<file path="src/rtl/mem_pkg.sv">
// mem_pkg: shared FSM encoding, default widths and
// address-split helpers for the CPU-to-Avalon word bridge.
package mem_pkg;

  typedef enum logic [1:0] {
    S_IDLE = 2'd0,
    S_WR   = 2'd1,
    S_RD   = 2'd2,
    S_RDW  = 2'd3
  } state_t;

  localparam int DEF_RAM_ADDR_W  = 26;
  localparam int DEF_RAM_DATA_W  = 128;
  localparam int DEF_ADDR_W      = 32;
  localparam int DEF_DATA_W      = 32;
  localparam int DEF_TIMEOUT_CYC = 1023;

  function automatic int off_bits(input int ram_data_w);
    return $clog2(ram_data_w / 8);
  endfunction

  function automatic int wb_bits(input int data_w);
    return $clog2(data_w / 8);
  endfunction

endpackage

</file>
<file path="src/rtl/avl_lane_mux.sv">
// avl_lane_mux: places a CPU word into its lane of a wide beat
// (replicated data, shifted byteenable) and extracts a lane on reads.
module avl_lane_mux
  import mem_pkg::*;
#(
  parameter int RAM_DATA_W = DEF_RAM_DATA_W,
  parameter int DATA_W     = DEF_DATA_W,
  parameter int LW         = 2
) (
  input  logic [LW-1:0]           wr_lane,
  input  logic [DATA_W-1:0]       wdata,
  input  logic [DATA_W/8-1:0]     be,
  input  logic [LW-1:0]           rd_lane,
  input  logic [RAM_DATA_W-1:0]   rbeat,
  output logic [RAM_DATA_W-1:0]   wbeat,
  output logic [RAM_DATA_W/8-1:0] wbe,
  output logic [DATA_W-1:0]       rdata
);

  localparam int LANES = RAM_DATA_W / DATA_W;
  localparam int BEW   = DATA_W / 8;
  localparam int RBEW  = RAM_DATA_W / 8;

  always_comb begin
    wbeat = {LANES{wdata}};
    wbe   = RBEW'(be) << (int'(wr_lane) * BEW);
    rdata = rbeat[int'(rd_lane) * DATA_W +: DATA_W];
  end

endmodule

</file>
<file path="src/rtl/avl_word_bridge.sv">
// avl_word_bridge: single-outstanding CPU word port to wide Avalon-MM.
// Optional read-response timeout: define READ_TIMEOUT_EN.
module avl_word_bridge
  import mem_pkg::*;
#(
  parameter int RAM_ADDR_W  = DEF_RAM_ADDR_W,
  parameter int RAM_DATA_W  = DEF_RAM_DATA_W,
  parameter int ADDR_W      = DEF_ADDR_W,
  parameter int DATA_W      = DEF_DATA_W,
  parameter int TIMEOUT_CYC = DEF_TIMEOUT_CYC
) (
  input  logic                    iCLK,
  input  logic                    iRST,
  input  logic                    mem_req,
  input  logic                    mem_we,
  input  logic [ADDR_W-1:0]       mem_addr,
  input  logic [DATA_W/8-1:0]     mem_be,
  input  logic [DATA_W-1:0]       mem_wdata,
  output logic                    mem_busy,
  output logic                    mem_done,
  output logic [DATA_W-1:0]       mem_rdata,
  output logic                    mem_err,
  input  logic                    avl_wait,
  input  logic                    avl_readdatavalid,
  input  logic [RAM_DATA_W-1:0]   avl_readdata,
  output logic [RAM_ADDR_W-1:0]   avl_address,
  output logic                    avl_read,
  output logic                    avl_write,
  output logic [RAM_DATA_W-1:0]   avl_writedata,
  output logic [RAM_DATA_W/8-1:0] avl_byteenable
);

  localparam int OFF   = off_bits(RAM_DATA_W);
  localparam int WB    = wb_bits(DATA_W);
  localparam int LANES = RAM_DATA_W / DATA_W;
  localparam int LW    = (LANES > 1) ? $clog2(LANES) : 1;

  state_t state_q, state_d;

  logic                    accept;
  logic                    done_d;
  logic                    rd_load;
  logic [LW-1:0]           lane_in;
  logic [LW-1:0]           lane_q;
  logic [RAM_DATA_W-1:0]   wbeat;
  logic [RAM_DATA_W/8-1:0] wbe;
  logic [DATA_W-1:0]       rd_word;

  if (LANES > 1) begin : g_lane
    assign lane_in = mem_addr[OFF-1:WB];
  end else begin : g_nolane
    assign lane_in = '0;
  end

  avl_lane_mux #(
    .RAM_DATA_W(RAM_DATA_W),
    .DATA_W    (DATA_W),
    .LW        (LW)
  ) u_mux (
    .wr_lane(lane_in),
    .wdata  (mem_wdata),
    .be     (mem_be),
    .rd_lane(lane_q),
    .rbeat  (avl_readdata),
    .wbeat  (wbeat),
    .wbe    (wbe),
    .rdata  (rd_word)
  );

  // A done pulse still marks the request as finishing.
  assign accept = (state_q == S_IDLE) && mem_req && !mem_done;

`ifdef READ_TIMEOUT_EN
  localparam int CW = $clog2(TIMEOUT_CYC + 1);

  logic [CW-1:0] cnt_q;
  logic          to_hit;
  logic          err_d;

  assign to_hit = ((state_q == S_RD) || (state_q == S_RDW))
                  && (cnt_q == CW'(TIMEOUT_CYC - 1));

  always_ff @(posedge iCLK or posedge iRST) begin
    if (iRST) begin
      cnt_q   <= '0;
      mem_err <= 1'b0;
    end else begin
      mem_err <= err_d;
      if (accept)
        cnt_q <= '0;
      else if ((state_q == S_RD) || (state_q == S_RDW))
        cnt_q <= cnt_q + CW'(1);
    end
  end
`else
  logic unused_cfg;
  assign unused_cfg = ^{32'(TIMEOUT_CYC)};
  assign mem_err    = 1'b0;
`endif

  logic unused_addr;
  assign unused_addr = ^mem_addr;

  always_comb begin
    state_d = state_q;
    done_d  = 1'b0;
    rd_load = 1'b0;
`ifdef READ_TIMEOUT_EN
    err_d   = 1'b0;
`endif
    unique case (state_q)
      S_IDLE: begin
        if (accept)
          state_d = mem_we ? S_WR : S_RD;
      end
      S_WR: begin
        if (!avl_wait) begin
          state_d = S_IDLE;
          done_d  = 1'b1;
        end
      end
      S_RD: begin
        if (!avl_wait)
          state_d = S_RDW;
`ifdef READ_TIMEOUT_EN
        if (to_hit) begin
          state_d = S_IDLE;
          done_d  = 1'b1;
          err_d   = 1'b1;
        end
`endif
      end
      S_RDW: begin
        if (avl_readdatavalid) begin
          state_d = S_IDLE;
          done_d  = 1'b1;
          rd_load = 1'b1;
        end
`ifdef READ_TIMEOUT_EN
        else if (to_hit) begin
          state_d = S_IDLE;
          done_d  = 1'b1;
          err_d   = 1'b1;
        end
`endif
      end
      default: state_d = S_IDLE;
    endcase
  end

  always_ff @(posedge iCLK or posedge iRST) begin
    if (iRST)
      state_q <= S_IDLE;
    else
      state_q <= state_d;
  end

  always_ff @(posedge iCLK or posedge iRST) begin
    if (iRST) begin
      mem_busy       <= 1'b0;
      mem_done       <= 1'b0;
      mem_rdata      <= '0;
      avl_address    <= '0;
      avl_read       <= 1'b0;
      avl_write      <= 1'b0;
      avl_writedata  <= '0;
      avl_byteenable <= '0;
      lane_q         <= '0;
    end else begin
      mem_done <= done_d;
      if ((state_q != S_IDLE) && (state_d != state_q)) begin
        avl_write <= 1'b0;
        avl_read  <= 1'b0;
      end
      if (done_d)
        mem_busy <= 1'b0;
      if (rd_load)
        mem_rdata <= rd_word;
      if (accept) begin
        mem_busy       <= 1'b1;
        avl_address    <= mem_addr[OFF+RAM_ADDR_W-1:OFF];
        lane_q         <= lane_in;
        avl_writedata  <= wbeat;
        avl_byteenable <= mem_we ? wbe : '1;
        avl_write      <= mem_we;
        avl_read       <= !mem_we;
      end
    end
  end

endmodule
</file>
<file path="config.mk">
export PLATFORM = ihp-sg13g2
export DESIGN_NAME = avl_word_bridge
export DESIGN_NICKNAME = d
export VERILOG_FILES = /design/src/rtl/mem_pkg.sv /design/src/rtl/avl_lane_mux.sv /design/src/rtl/avl_word_bridge.sv
export SDC_FILE = /design/constraint.sdc
export NUM_CORES = 1
export LEC_CHECK = 0
export BUFFER_PORTS_ARGS = -buffer_cell sg13g2_buf_2
export CAP_MARGIN = 20
export CORE_MARGIN = 20
export CORE_UTILIZATION = 47
export DETAILED_ROUTE_END_ITERATION = 8
export GPL_TIMING_DRIVEN = 0
export PLACE_DENSITY = 0.79
export RECOVER_POWER = 100
export SYNTH_ARGS = -nofsm -noshare
export SYNTH_HDL_FRONTEND = slang
export SYNTH_HIERARCHICAL = 1
export SYNTH_SLANG_ARGS = --single-unit
</file>
<file path="constraint.sdc">
create_clock -name iCLK -period 3.47 [get_ports iCLK]
set_clock_uncertainty 0.05 [all_clocks]
set_input_delay 0 -clock iCLK [delete_from_list [all_inputs] [get_ports iCLK]]
set_output_delay 0 -clock iCLK [all_outputs]
set_load 0.1 [all_outputs]
</file>
==> reports/qor.csv <==
metric,value,unit
status,completed,
crit_required,3.59,ns
rsz0062_at_grt,no,
grt_usage,11.6,%
numCtsBuffers,32,
drt-initial-drc-count,442,
end_kind,register,
insertion_delay,0.30,ns
cts_root_buffer,buf_8,
crit_fanout,8,
tns,0,ns
period_minus_slack,2.13,ns
tightest_slew,0.483,ns
ir_worst_vdd,10.5,mV
r2r_slack,1.34,ns
wl_metal2,23900,um
drtPass1Iterations,4,
cts.clk_slew.worst_paths,0.03,ns
grt_max_degree,9,
reg2regPathDepth,7,
multi_input_area,5410,um2
p_sw_share,44.0,%
synth-seq-area-share,59.1,%
r2r_start,state_q[1],
start_util,47.9,%
die-width,232,um
slew_headroom,80.7,%
ys_ff_latch,210,
htreeDepth,2,
setup_viol,0,
cts.repair.resized,0,
synth_top_area_share,59.1,%
dieArea,54000,um2
cp-endpoint,avl_writedata[43],
pwr-share-comb,49.5,%
hold_slack,0.0264,ns
wl_metal4,1480,um
core,36300,um2
cts_tree,done,
worst-setup-path-type,reg2reg,
overflow,0,
nFillCells,1608,
die_h,232,um
nWellTaps,0,
synth_cell_types,22,
slew_viol_final,0,
grt_pass1_wl,70300,um
worst_r2r_endpoint,avl_writedata[43],
fanout_violations,0,
hold_start,avl_readdata[36],
area_growth,37.4,%
ant_nets,0,
mostFrequentLayoutCells,"buf_1, dfrbpq_1, mux2_1",
drc,0,
hp-class,in2reg,
grt_pass1_vias,8191,
max-clock-path-buffers,3,
yosys-top-cells-area,"dfrbpq_1, mux2_1, mux4_1",
clock_sinks,210,
syn_avg_cell_area,25.3,um2
whs_path_depth,3,
place_hpwl,35300,um
p_sw,6.42,mW
dr_wl_metal3,23200,um
layout_commonest_cell,buf_1,
synth_cells,688,
num_vias,7561,
p_leak,1000,nW
min_period_over_period,61.5,%
fmax,469,MHz
startpoint,state_q[1],
portBuffers,370,
io_pins,409,
wl_per_cell,37.9,um
std_cell_rows,50,
cp-start-kind,register,
synth_top_area_cell,dfrbpq_1,
synth_nets,890,
antenna_found_initial,0,
powerDensity,609,nW/um2
gp_congestion,0.669,
final-seq-area,10300,um2
intPower,8.15,mW
layout-drive-gt1-share,15.9,%
drt-vias-per-instance,5.89,
hold_viol_final,0,
arrival,2.26,ns
synth_area,17400,um2
ys_warn_count,4,
n_antenna_cell,0,
p_seq_share,36.8,%
drt-total-wl,48700,um
clkPwrFrac,13.7,%
cap_viol_max_count,0,
finish.net_count,1486,
==> flip-flops by register name, indices dropped and copies added (netlist names) <==
name and flops:
mem_done 1, avl_address 26, avl_write 1, mem_busy 1, mem_rdata 32, avl_byteenable 16, state_q 2, avl_read 1
avl_writedata 128, lane_q 2
==> synth_stat cells <==
| cell type | number |
|---|---|
| a21o_1 | 1 |
| a21oi_1 | 17 |
| and2_1 | 18 |
| buf_1 | 131 |
| buf_16 | 4 |
| buf_2 | 7 |
| buf_4 | 8 |
| buf_8 | 15 |
| dfrbpq_1 | 210 |
| inv_1 | 3 |
| mux2_1 | 188 |
| mux4_1 | 32 |
| nand2_1 | 7 |
| nand2b_1 | 1 |
| nand3_1 | 1 |
| nand3b_1 | 2 |
| nor2_1 | 18 |
| nor2b_1 | 18 |
| nor4_2 | 1 |
| o21ai_1 | 4 |
| or4_1 | 1 |
| tielo | 1 |
==> worst min path at each step <==
stage and end:
6_report mem_rdata[4], 5_1_grt mem_rdata[4], 2_1_floorplan avl_address[0], 3_3_place_gp avl_writedata[87]
3_5_place_dp avl_address[1], 4_1_cts mem_rdata[6]
==> layer usage <==
metal	global-route usage [%]	share of wire, %	vias to the layer above
Metal1	-	-	3677
Metal2	27.3	49	3654
Metal4	0.444	3.0	9
Metal5	0	0.10	-
Metal3	19.5	48	221
==> area by class of cell <==
type,count,area share [%]
Buffer,165,5.21
Clock buffer,34,6.00
Inverter,3,0.0683
Multi-Input combinational cell,309,22.6
Sequential cell,210,43.0
Tie cell,1,0.0304
Timing Repair Buffer,562,23.0
==> stage by stage <==
stage	std cells	utilization [%]	setup slack [ns]	area (um2)	total power [mW]
6_report	1284	65.9	1.34	23900	14.6
5_1_grt	1284	65.9	1.13	23900	15.0
4_1_cts	1280	67.9	1.53	24600	15.0
3_5_place_dp	1126	58.6	1.57	21300	12.7
3_3_place_gp	1058	57.2	0.641	20800	12.6
2_1_floorplan	688	-	1.41	17400	11.1
==> cell families (layout without fill, tap and decap cells) <==
kind of cell | after synthesis | after routing | share of synthesized area [%]
other | 1 | 1 | 0.0417
DFF | 210 | 210 | 59.1
and+or+nand+nor | 67 | 67 | 3.38
buffers and inverters | 168 | 764 | 9.67
AOI/OAI and AO/OA | 22 | 22 | 1.17
muxes | 220 | 220 | 26.6
==> repair_timing <==
action / CTS / global route
hold buffers: 120 / 4
hold endpoints to repair: 202 / 2
setup buffers: 0 / 0
==> power by group through the flow <==
stage | combinational, mW | sequential (mW) | clock [mW]
after floorplan | 1.83 | 9.32 | 0
after global placement | 7.23 | 5.35 | 0
after global routing | 7.45 | 5.45 | 2.09
after CTS | 7.63 | 5.36 | 2.01
after detailed placement | 7.38 | 5.36 | 0
final | 7.21 | 5.36 | 2.00
==> worst max-delay path, stage by stage, from the launching register on <==
cell and delay, ns:
dfrbpq_1 0.16, buf_1 0.11, nor4_1 0.20, dlygate4sd3_1 0.46, buf_1 0.22, buf_1 0.22
buf_1 0.33, mux2_1 0.24
(Power assumes the default switching activity.)
